[config.mk]
export PLATFORM = ihp-sg13g2
export DESIGN_NAME = vsync_provider
export DESIGN_NICKNAME = d
export VERILOG_FILES = /design/src/rtl/vsync_provider.sv
export SDC_FILE = /design/constraint.sdc
export NUM_CORES = 1
export LEC_CHECK = 0
export BUFFER_PORTS_ARGS = -buffer_cell sg13g2_buf_2
export CORE_MARGIN = 20
export CORE_UTILIZATION = 48
export CTS_BUF_LIST = sg13g2_buf_16
export CTS_CLUSTER_DIAMETER = 80
export DETAILED_ROUTE_END_ITERATION = 8
export GPL_TIMING_DRIVEN = 0
export PLACE_DENSITY = 0.72
export SYNTH_ARGS = -nofsm -noshare
export SYNTH_HDL_FRONTEND = slang
export SYNTH_SLANG_ARGS = --single-unit
[constraint.sdc]
create_clock -name Pixelclock -period 1.6 [get_ports Pixelclock]
set_input_delay 0.16 -clock Pixelclock [delete_from_list [all_inputs] [get_ports Pixelclock]]
set_output_delay 0.16 -clock Pixelclock [all_outputs]
set_load 0.02 [all_outputs]
[src/rtl/vsync_provider.sv]
// Vertical timing stage: counts HSYNC falling edges into lines and frames, and decodes
// VSYNC, the visible-line Y coordinate and the vertical video-active flag.
module vsync_provider #(
  parameter int unsigned VerticalFrontPorch = 10,
  parameter int unsigned VSYNCPulse         = 2,
  parameter int unsigned VerticalBackPorch  = 33,
  parameter int unsigned VisibleLines       = 480
) (
  input  logic       Pixelclock,
  input  logic       reset,
  input  logic       enable,
  input  logic       HSYNC,
  output logic       VSYNC,
  output logic [9:0] Y,
  output logic       video_on_v,
  output logic       frame_start,
  output logic [7:0] frame_count
);

  localparam int unsigned TOTAL =
      VerticalFrontPorch + VSYNCPulse + VerticalBackPorch + VisibleLines;

  localparam logic [9:0] LastLine  = 10'(TOTAL - 1);
  localparam logic [9:0] SyncStart = 10'(VerticalFrontPorch);
  localparam logic [9:0] SyncEnd   = 10'(VerticalFrontPorch + VSYNCPulse);
  localparam logic [9:0] VisStart  = 10'(VerticalFrontPorch + VSYNCPulse + VerticalBackPorch);

  if (TOTAL > 1024) begin : gen_total_check
    $error("vsync_provider: frame length exceeds the 10-bit line counter");
  end

  logic       hsync_d;
  logic [9:0] line_cnt;
  logic       adv;

  // hsync_d tracks HSYNC even while disabled, so re-enabling never sees a stale edge.
  assign adv = enable & hsync_d & ~HSYNC;

  always_ff @(posedge Pixelclock or posedge reset) begin
    if (reset) begin
      hsync_d     <= 1'b1;
      line_cnt    <= '0;
      frame_start <= 1'b0;
      frame_count <= '0;
    end else begin
      hsync_d     <= HSYNC;
      frame_start <= 1'b0;
      if (adv) begin
        if (line_cnt == LastLine) begin
          line_cnt    <= '0;
          frame_start <= 1'b1;
          frame_count <= frame_count + 8'd1;
        end else begin
          line_cnt <= line_cnt + 10'd1;
        end
      end
    end
  end

  assign VSYNC      = ~((line_cnt >= SyncStart) && (line_cnt < SyncEnd));
  assign video_on_v = (line_cnt >= VisStart);
  assign Y          = video_on_v ? (line_cnt - VisStart) : '0;

endmodule
=== Word-level counts from Yosys, hierarchy flattened ===
Index checks and enable logic that the tools add are counted.

* Register bits after elaboration: 20
* Bits of input ports: 4
* Output and inout bits: 21

* Add/sub/neg operators: 3
* Order comparisons: 3
* Equality and inequality tests: 1
* Multiplexer cells: 4
* Bitwise operators: 4
* Reductions and logical operators: 2

{| class="wikitable"
|+ Operator list
! kind !! number
|-
| 10-bit 2-to-1 mux || 2
|-
| 10-bit by 1-bit adder with 10-bit output, second input constant || 1
|-
| 10-bit == test, second input constant || 1
|-
| 10-bit by 4-bit greater-or-equal comparator with 1-bit output, second input constant || 1
|-
| 10-bit by 6-bit greater-or-equal comparator with 1-bit output, second input constant || 1
|-
| 10-bit by 4-bit less-than comparator with 1-bit output, second input constant || 1
|-
| 10-bit by 6-bit subtractor with 10-bit output, second input constant || 1
|-
| 8-bit by 1-bit adder with 8-bit output, second input constant || 1
|-
| 1-bit AND || 2
|-
| 1-bit 2-to-1 mux || 2
|-
| 1-bit NOT || 2
|-
| 2-bit AND reduction || 1
|-
| 1-bit logical AND || 1
|}

=== Depth between registers and ports, before layout ===
Gate-level depths: netlist (run 1).

* Depth after elaboration: 3
* Gate-level depth with buffers: 7

=== Worst setup path before layout (run 1) ===
Ideal clock, no wire load.

* Path type: register -> output
* Start: register line_cnt[1]
* End: output Y[5]
* Data arrival time: 1.071 ns
* Path slack: 0.369 ns
* Stages on the path, launching flop included: 8
* Path buffers: 2
* Cell sequence: dfrbpq_1 -> or2_1 -> buf_4 -> a21o_1 -> and2_1 -> buf_4 -> nor4_2 -> nor3_1

* Longest elaborated chain between the ends: 2
* Elaborated cells on any way between the ends: 3

{| class="wikitable"
|+ RTL lines
! element !! line !! source
|-
| start: declaration || 33 || <nowiki>logic [9:0] line_cnt;</nowiki>
|-
| start signal: assignment || 54 || <nowiki>line_cnt <= line_cnt + 10'd1;</nowiki>
|-
| 10-bit by 6-bit subtractor with 10-bit output or 10-bit by 6-bit greater-or-equal comparator with 1-bit output (tied branches) || 62, 61 ||
|-
| 10-bit 2-to-1 mux (*) || 62 || <nowiki>assign Y = video_on_v ? (line_cnt - VisStart) : '0;</nowiki>
|-
| end: declaration || 14 || <nowiki>output logic [9:0] Y,</nowiki>
|}

Mark *: on every way between the ends. The rest lies on a longest branch, timed or not.

=== Final worst setup path (run 1) ===
* Start: register line_cnt[0]
* End: output Y[6]

Same word-level chain as after synthesis.

==> flow_metrics.env, run 1 <==
export IMPL_vias_per_cell=5.86
export IMPL_reg2reg_to="frame_count[2]"
export IMPL_portBuffers=24
export IMPL_syn_area_per_cell_um2=17.3
export IMPL_num_antenna_cells=0
export IMPL_yosysSeqAreaShare_pct=49.3
export IMPL_worstHoldStart="HSYNC"
export IMPL_stdcell_area_um2=2490
export IMPL_reg2reg_slack_ps=270
export IMPL_hold_end="hsync_d"
export IMPL_area_growth_pct=25.1
export IMPL_syn_inst=115
export IMPL_io_pins=25
export IMPL_drt_antenna_violating_nets=0
export IMPL_clk_latency_ps=130
export IMPL_syn_area_um2=1990
export IMPL_antenna_found_initial=0
export IMPL_drive_above_1_share_pct=28.2
export IMPL_firstDrtPassIters=4
export IMPL_clock_path_buffers=2
export IMPL_max_freq_ghz=0.671
export IMPL_grt_util_all_layers_pct=4.66
export IMPL_whs_path_depth=2
export IMPL_hold_violations=0
export IMPL_cp_cell_sequence="or2_1, buf_4, a21o_1, and2_1, buf_4, nor4_2, buf_8, nor2_1, buf_2"
export IMPL_vias=873
export IMPL_ys_flop_type="dfrbpq_1"
export IMPL_coreArea_um2=3860
export IMPL_switching_power_uw=395
export IMPL_cts_inserted_buffers=5
export IMPL_fin_util_pct=64.4
export IMPL_critical_path_startpoint_type="flop"
export IMPL_dpl_hpwl_um=2580
export IMPL_irDropWorstVdd_mv=2.97
export IMPL_grt_max_degree=9
export IMPL_path_clk_slew_ps=20
export IMPL_start_util_pct=51.5
export IMPL_path_class="flop to primary output"
export IMPL_cts_tree="done"
export IMPL_cpPeakStageDelay_ps=210
export IMPL_fp_dieH_um=104
export IMPL_intPower_mw=1.35
export IMPL_rsz0062_at_grt="false"
export IMPL_outcome="finished clean"
export IMPL_netSwitchingFraction_pct=22.7
export IMPL_critPathCaptureType="primary output"
export IMPL_crit_family="simple AND/OR/NAND/NOR gates"
export IMPL_hold_buffers=0
export IMPL_drv_slew=0
export IMPL_cts_num_sinks=20
export IMPL_drc=0
export IMPL_cts_htree_levels=2
export IMPL_powerDensity_nw_per_um2=701
export IMPL_grt_pass1_vias=883
export IMPL_power_mw=1.74
export IMPL_synth_nets=119
export IMPL_maxCapViolCount=0
export IMPL_crit_buf_inv=4
export IMPL_grt_overflow_total=0
export IMPL_fp_dieW_um=104
export IMPL_dieArea_um2=10900
export IMPL_path_max_fanout=8
export IMPL_cp_arrival_ps=1330
export IMPL_routed_wl_um=3420
export IMPL_synth_ff_latch_count=20
export IMPL_reg2reg_from="line_cnt[6]"
export IMPL_worstPathRequired_ps=1440
export IMPL_worst_path_most_repeated_cell="buf_4"
export IMPL_p_leak_nw=103
export IMPL_ys_warn_count=1
export IMPL_grt_pass1_wl_um=5510
export IMPL_place_area_um2=2240
export IMPL_clkPwrFrac_pct=35.1
export IMPL_worst_path_max_delay_cell="dfrbpq_1"
export IMPL_gp_congestion=0.494
export IMPL_dp_slack_ps=107
export IMPL_dr_first_iter_drc_count=33
export IMPL_hold_class="input port to flop"
export IMPL_max_slew_margin_pct=86.5
export IMPL_clockRootBuffer="buf_16"
export IMPL_fin_ws_ps=110
export IMPL_power_frac_comb_pct=19.9
export IMPL_taps=0
export IMPL_tightestPinTransition_ps=338
export IMPL_routedWlPerCell_um=23.0
export IMPL_seqPwrFrac_pct=45.0
export IMPL_rr_worst_depth=7
export IMPL_finalNetCount=155
export IMPL_fin_crit_ps=1490
export IMPL_setup_violations=0
export IMPL_clock_skew_final_ps=2.10
export IMPL_synthDistinctLibCells=25
export IMPL_drv_fanout=0
export IMPL_post_route_period_util_pct=93.1
export IMPL_std_cell_rows=16
export IMPL_setup_tns_ps=0
power groups by stage:
| stage | logic [mW] | registers, mW | clock network [mW] |
|---|---|---|---|
| after floorplan | 0.229 | 0.774 | 0 |
| after global placement | 0.326 | 0.783 | 0 |
| after detailed placement | 0.340 | 0.786 | 0 |
| after CTS | 0.354 | 0.782 | 0.622 |
| after global routing | 0.379 | 0.789 | 0.637 |
| final | 0.347 | 0.785 | 0.612 |
cell type report:
cell class                      count  area (um2)
Multi-Input combinational cell     84         904
Fill cell                         199        1370
Buffer                              4        67.1
Sequential cell                    20         982
Timing Repair Buffer               29         270
Clock buffer                        5         227
Inverter                            7        38.1
logic make-up (layout without fill, tap and decap cells):
kind of cell | count (synthesis) | in the layout | share of synthesized area (%)
and+or+nand+nor | 58 | 58 | 27.0
AOI/OAI and AO/OA | 5 | 5 | 2.65
DFF | 20 | 20 | 49.3
buffers and inverters | 11 | 45 | 5.29
xor gates and xnor gates | 19 | 19 | 13.9
muxes | 2 | 2 | 1.92
cell usage after synthesis (2+ instances only):
library cell	instances	area (um2)
nor2_1	15	109
or2_1	2	18.1
nor4_2	2	43.5
nand4_1	5	54.4
nand2b_1	2	18.1
nand3_1	7	63.5
inv_1	7	38.1
nand2_1	9	65.3
a21oi_1	2	18.1
xnor2_1	13	189
buf_4	3	43.5
xor2_1	6	87.1
dfrbpq_1	20	980
and2_1	5	45.4
nor2_2	2	21.8
a21o_1	2	25.4
nor3_1	5	45.4
per-stage QoR:
stage | hold slack [ps] | instances
global route | 153 | 149
finish | 149 | 149
detailed placement | 279 | 143
CTS | 146 | 149
global placement | 271 | 139
floorplan | 211 | 115
flip-flops by register name, indices dropped and copies added (netlist names):
| name | cells |
|---|---|
| frame_start | 1 |
| hsync_d | 1 |
| frame_count | 8 |
| line_cnt | 10 |
timing repair:
action | in CTS | in global routing
resized for setup | 0 | 1
setup buffers | 1 | 0
setup endpoints to repair | 8 | 7
pin swaps | 1 | 0
hold endpoints to repair | 0 | 0
cell usage in the layout (no fill, tap or decap):
cell type  instances
mux2_1             1
nor2_1            15
buf_1              4
nand4_1            5
buf_8              2
nor3_1             5
xnor2_1           13
dfrbpq_2           1
nor2b_1            1
nand2_1            9
nor2_2             2
nand2b_1           2
xor2_1             6
a21oi_1            2
mux2_2             1
buf_16             5
a21o_1             2
nor4_1             1
dfrbpq_1          19
or2_1              2
buf_2             24
buf_4              3
inv_1              7
nor3_2             1
or4_2              1
and2_1             5
nand3_1            7
o21ai_1            1
nor4_2             2
per-layer routing:
metal	global-route usage [%]	routed length, um
Metal2	13.0	2040
Metal4	0	40
Metal5	0	0
Metal3	6.53	1340
worst max path at each step:
| stage | startpoint | endpoint | slack (ps) | depth (start not counted) |
|---|---|---|---|---|
| 3_5_place_dp | line_cnt[1] | Y[2] | 110 | 8 |
| 5_1_grt | line_cnt[0] | Y[4] | 20 | 9 |
| 2_1_floorplan | line_cnt[1] | Y[5] | 370 | 7 |
| 4_1_cts | line_cnt[1] | Y[4] | 70 | 9 |
| 6_report | line_cnt[0] | Y[6] | 110 | 9 |
| 3_3_place_gp | line_cnt[1] | Y[5] | 170 | 8 |
Power figures use the tool's default switching activity.
==> inputs of run 2 (changes only) <==
==> constraint.sdc (replaced) <==
create_clock -name Pixelclock -period 1.4 [get_ports Pixelclock]
set_input_delay 0.14 -clock Pixelclock [delete_from_list [all_inputs] [get_ports Pixelclock]]
set_output_delay 0.14 -clock Pixelclock [all_outputs]
set_load 0.02 [all_outputs]
==> run 2 against run 1 <==
  * Count of clock-buffer cells in the layout unchanged
  * Wire length increased by 7.6%
  * Sequential cell count unchanged
  * Sequential share of layout area is 2.9 points lower
  * Combinational power up 77%
  * Global-route usage increased by 0.087 points
  * Hold slack lost 20 ps
  * Utilization increased by 5.4 points
  * Clock power up 15%
  * Register-to-register slack lost 150 ps
==> flow_metrics.env, run 2 (synthesized netlist as in run 1, its figures left out) <==
export IMPL_p_leak_nw=94.4
export IMPL_fin_ws_ps=33.1
export IMPL_path_class="flop to primary output"
export IMPL_fin_util_pct=69.8
export IMPL_path_clk_slew_ps=20
export IMPL_routed_wl_um=3680
export IMPL_final_common_cell="buf_2"
export IMPL_fillers=186
export IMPL_dr_first_iter_drc_count=33
export IMPL_tightestPinTransition_ps=227
export IMPL_vias_per_cell=5.74
export IMPL_reg2reg_slack_ps=120
export IMPL_hold_violations=0
export IMPL_worst_path_max_delay_cell="dfrbpq_2"
export IMPL_whs_path_depth=2
export IMPL_grt_max_degree=9
export IMPL_rsz0062_at_grt="true"
export IMPL_fp_dieW_um=104
export IMPL_firstDrtPassIters=4
export IMPL_largest_reg_flops=10
export IMPL_setup_tns_ps=0
export IMPL_fin_crit_ps=1370
export IMPL_final_cell_mix="19 x buf_2, 17 x dfrbpq_1, 13 x xnor2_1, 12 x buf_1, 11 x nor2_1"
export IMPL_drive_above_1_share_pct=32.9
export IMPL_worstPathRequired_ps=1260
export IMPL_drc=0
export IMPL_grt_util_all_layers_pct=4.75
export IMPL_std_cell_rows=16
export IMPL_whs_ps=129
export IMPL_path_depth=9
export IMPL_coreArea_um2=3860
export IMPL_post_route_period_util_pct=97.6
export IMPL_critPathCaptureType="primary output"
export IMPL_dp_slack_ps=-72.8
export IMPL_portBuffers=24
export IMPL_dieArea_um2=10900
export IMPL_clock_path_buffers=2
export IMPL_rr_worst_depth=7
export IMPL_hold_class="input port to flop"
export IMPL_grt_overflow_total=0
export IMPL_cts_num_sinks=20
export IMPL_reg_top3="line_cnt x10, frame_count x8"
export IMPL_max_slew_margin_pct=90.9
export IMPL_vias=907
export IMPL_gp_congestion=0.494
export IMPL_crit_family="buffers and inverters"
export IMPL_critical_path_startpoint_type="flop"
export IMPL_start_util_pct=51.5
export IMPL_intPower_mw=1.70
export IMPL_powerDensity_nw_per_um2=816
export IMPL_cpPeakStageDelay_ps=180
export IMPL_dpl_hpwl_um=2580
export IMPL_num_antenna_cells=0
export IMPL_worst_path_most_repeated_cell="buf_8"
export IMPL_top_register="line_cnt"
export IMPL_cts_htree_levels=2
export IMPL_antenna_found_initial=0
export IMPL_io_pins=25
export IMPL_maxCapViolCount=0
export IMPL_cp_arrival_ps=1230
export IMPL_drv_fanout=0
export IMPL_cts_inserted_buffers=5
export IMPL_routedWlPerCell_um=23.3
export IMPL_finalNetCount=164
export IMPL_taps=0
export IMPL_grt_pass1_wl_um=5600
export IMPL_irDropWorstVdd_mv=5.92
export IMPL_grt_pass1_vias=896
export IMPL_switching_power_uw=503
export IMPL_seqPwrFrac_pct=40.2
export IMPL_power_frac_comb_pct=27.9
export IMPL_area_growth_pct=35.6
export IMPL_hold_buffers=0
export IMPL_outcome="finished clean"
export IMPL_cp_cell_sequence="or2_1, buf_8, a21o_1, and2_1, buf_8, nor4_2, buf_8, nor3_1, buf_2"
export IMPL_clk_latency_ps=130
export IMPL_fp_dieH_um=104
export IMPL_max_freq_ghz=0.732
export IMPL_cts_tree="done"
export IMPL_drv_slew=0
export IMPL_clock_skew_final_ps=2.41
export IMPL_drt_antenna_violating_nets=0
export IMPL_clockRootBuffer="buf_16"
export IMPL_setup_violations=0
export IMPL_clkPwrFrac_pct=31.8
export IMPL_crit_buf_inv=4
export IMPL_path_max_fanout=8
export IMPL_netSwitchingFraction_pct=22.8
==> run 2: changes by cell type in the layout (fill, tap and decap cells not counted) <==
cell,previous run,this run
nor3_2,1,2
buf_2,24,19
nor2_2,2,6
dfrbpq_2,1,3
nor3_1,5,4
a21oi_2,0,2
buf_8,2,10
buf_1,4,12
buf_4,3,1
dfrbpq_1,19,17
a21oi_1,2,0
nor2_1,15,11
==> run 2: area by class of cell <==
cell class	instances	area (um2)	share of cell area, %
Buffer	4	85.3	3.16
Clock buffer	5	227	8.41
Inverter	7	38.1	1.41
Multi-Input combinational cell	84	936	34.7
Timing Repair Buffer	38	425	15.7
Sequential cell	20	985	36.5
==> run 2: worst paths after layout <==
check | start | to
setup / recovery | line_cnt[1] | Y[5]
hold / removal | HSYNC | hsync_d
setup reg to reg | line_cnt[0] | line_cnt[9]
hold reg to reg | frame_count[7] | frame_count[7]
max in group asynchronous | reset | line_cnt[2]
min in group asynchronous | reset | line_cnt[8]
==> run 2: power by group through the flow <==
stage          sequential, mW  combinational (mW)  clock, mW
6_report                0.886               0.614      0.701
5_1_grt                 0.889               0.656      0.728
4_1_cts                 0.880               0.436      0.711
3_5_place_dp            0.899               0.388          0
3_3_place_gp            0.895               0.373          0
2_1_floorplan           0.885               0.262          0
==> run 2: per-stage QoR <==
step / cell area, um2 / instances / power [mW]
global route: 2700 / 158 / 2.27
finish: 2700 / 158 / 2.20
CTS: 2510 / 152 / 2.03
detailed placement: 2240 / 143 / 1.29
floorplan: 1990 / 115 / 1.15
global placement: 2210 / 139 / 1.27
==> run 2: repair_timing <==
item / 4_1_cts / 5_1_grt
resized for setup: 2 / 16
endpoints found under the setup margin: 10 / 14
pin swaps: 1 / 7
endpoints found under the hold margin: 0 / 0
setup buffers: 4 / 6
==> run 2: metal layers <==
metal / wire (um) / track usage (%) / share of wire, %
Metal4: 49 / 0 / 1.3
Metal3: 1440 / 6.63 / 39
Metal5: 0 / 0 / 0
Metal2: 2190 / 13.3 / 60
==> inputs of run 3 (changes only) <==
--- a/config.mk
+++ b/config.mk
@@ -6,13 +6,13 @@
 export NUM_CORES = 1
 export LEC_CHECK = 0
 export BUFFER_PORTS_ARGS = -buffer_cell sg13g2_buf_2
-export CORE_MARGIN = 20
-export CORE_UTILIZATION = 48
+export CORE_AREA = 20 20 83 86
 export CTS_BUF_LIST = sg13g2_buf_16
 export CTS_CLUSTER_DIAMETER = 80
 export DETAILED_ROUTE_END_ITERATION = 8
+export DIE_AREA = 0 0 103 106
 export GPL_TIMING_DRIVEN = 0
-export PLACE_DENSITY = 0.72
+export PLACE_DENSITY = 0.76
 export SYNTH_ARGS = -nofsm -noshare
 export SYNTH_HDL_FRONTEND = slang
 export SYNTH_SLANG_ARGS = --single-unit
==> run 3 against run 2 <==
  * Fmax is 1.3% higher
  * Hold slack hardly changed
  * Design area is 6.1% lower
  * Sequential cell count stayed put
  * Utilization is 2.7 points lower
  * Setup slack better by 18 ps
  * Cell count is 3.8% lower
  * Via count is 4.9% lower
  * Power is 8.2% lower
  * Count of clock-buffer cells in the layout stayed put
  * Register-to-register slack worse by 40 ps
==> flow_metrics.env, run 3 (synthesized netlist as in run 1, its figures left out) <==
export IMPL_grt_util_metal4_pct=0
export IMPL_routedWlPerCell_um=22.5
export IMPL_hold_violations=0
export IMPL_intPower_mw=1.57
export IMPL_rsz0062_at_grt="true"
export IMPL_metal3_usage_pct=7.67
export IMPL_firstDrtPassIters=4
export IMPL_gp_congestion=0.508
export IMPL_path_max_fanout=8
export IMPL_grt_pass1_vias=909
export IMPL_p_leak_nw=96.9
export IMPL_antenna_found_initial=0
export IMPL_fin_util_pct=67.1
export IMPL_dpl_hpwl_um=2550
export IMPL_max_slew_margin_pct=90.0
export IMPL_grt_busiest_layer="Metal2"
export IMPL_setup_violations=0
export IMPL_netSwitchingFraction_pct=22.4
export IMPL_grt_max_degree=9
export IMPL_powerDensity_nw_per_um2=798
export IMPL_std_cell_rows=16
export IMPL_drive_above_1_share_pct=30.9
export IMPL_fp_dieH_um=106
export IMPL_vias=863
export IMPL_cts_num_sinks=20
export IMPL_area_growth_pct=27.4
export IMPL_outcome="finished clean"
export IMPL_drv_fanout=0
export IMPL_vias_per_cell=5.68
export IMPL_post_route_period_util_pct=96.4
export IMPL_hold_class="input port to flop"
export IMPL_critPathCaptureType="primary output"
export IMPL_clockRootBuffer="buf_16"
export IMPL_path_clk_slew_ps=20
export IMPL_power_frac_comb_pct=22.0
export IMPL_tightestPinTransition_ps=250
export IMPL_routed_wl_um=3420
export IMPL_clock_path_buffers=2
export IMPL_coreArea_um2=3770
export IMPL_cts_htree_levels=2
export IMPL_cts_tree="done"
export IMPL_grt_overflow_total=0
export IMPL_irDropWorstVdd_mv=4.42
export IMPL_dieArea_um2=10900
export IMPL_power_mw=2.02
export IMPL_clock_skew_final_ps=1.01
export IMPL_num_antenna_cells=0
export IMPL_grt_pass1_wl_um=5460
export IMPL_drv_slew=0
export IMPL_max_freq_ghz=0.741
export IMPL_gr_usage_metal2_pct=11.4
export IMPL_fp_dieW_um=103
export IMPL_drc=0
export IMPL_clk_latency_ps=130
export IMPL_cp_arrival_ps=1210
export IMPL_finalNetCount=158
export IMPL_maxCapViolCount=0
export IMPL_path_class="flop to primary output"
export IMPL_portBuffers=24
export IMPL_hold_buffers=0
export IMPL_clkPwrFrac_pct=34.3
export IMPL_start_util_pct=52.7
export IMPL_final_common_cell="buf_2"
export IMPL_largest_reg_flops=10
export IMPL_seqPwrFrac_pct=43.7
export IMPL_switching_power_uw=453
export IMPL_worstPathRequired_ps=1260
export IMPL_drt_antenna_violating_nets=0
export IMPL_io_pins=25
export IMPL_fin_crit_ps=1350
export IMPL_grt_util_all_layers_pct=4.63
export IMPL_top_register="line_cnt"
export IMPL_taps=0
export IMPL_cts_inserted_buffers=5
export IMPL_critical_path_startpoint_type="flop"
export IMPL_dr_first_iter_drc_count=74
export IMPL_reg_top3="line_cnt x10, frame_count x8"
export IMPL_final_cell_mix="24 x buf_2, 16 x dfrbpq_1, 15 x nor2_1, 13 x xnor2_1, 9 x nand2_1"
## run 3: worst paths after layout
kind | start | end | slack [ps] | depth (start not counted)
max in group asynchronous | reset | frame_count[0] | 870 | 3
max reg2reg | line_cnt[0] | line_cnt[9] | 80 | 6
max | line_cnt[1] | Y[4] | 50 | 9
min reg2reg | frame_count[7] | frame_count[7] | 280 | 1
min | HSYNC | hsync_d | 130 | 2
min in group asynchronous | reset | line_cnt[9] | 390 | 3
## run 3: layout make-up
type	count	area [um2]
clock buffers	5	227
fillers	182	1240
repair buffers	32	292
flip-flops and latches	20	987
plain buffers	4	76.2
inverters	7	38.1
multi-input cells	84	913
## run 3: stage by stage
step,std cells,cell area [um2],hold slack (ps),setup TNS [ps],setup slack (ps)
finish,152,2530,129,0,51.0
global route,152,2530,134,-22.1,-22.1
CTS,152,2520,125,0,15.0
global placement,139,2210,263,-58.4,-15.7
floorplan,115,1990,191,0,189
detailed placement,143,2240,266,-264,-48.7
## run 3: power groups by stage
| stage | Combinational [mW] | Clock, mW | Sequential, mW |
|---|---|---|---|
| 2_1_floorplan | 0.262 | 0 | 0.885 |
| 3_3_place_gp | 0.375 | 0 | 0.895 |
| 3_5_place_dp | 0.385 | 0 | 0.899 |
| 4_1_cts | 0.443 | 0.703 | 0.879 |
| 5_1_grt | 0.483 | 0.722 | 0.889 |
| 6_report | 0.444 | 0.693 | 0.884 |
## run 3: per-layer routing
| layer | wire length (um) | up-vias |
|---|---|---|
| Metal3 | 1550 | 6 |
| Metal1 | - | 472 |
| Metal5 | 0 | - |
| Metal4 | 26 | 0 |
| Metal2 | 1840 | 385 |
## run 3: what timing repair did
action	4_1_cts	5_1_grt
gates resized for setup	3	4
pin swaps	2	2
endpoints found under the setup margin	9	10
setup buffers	4	0
## run 3: critical path, stage by stage (launching register included)
cell and delay, ps:
dfrbpq_2 180, or2_1 110, buf_8 90, a21o_1 120, and2_1 90, buf_4 90, nor4_2 130, buf_8 130
a21oi_1 40, buf_2 110
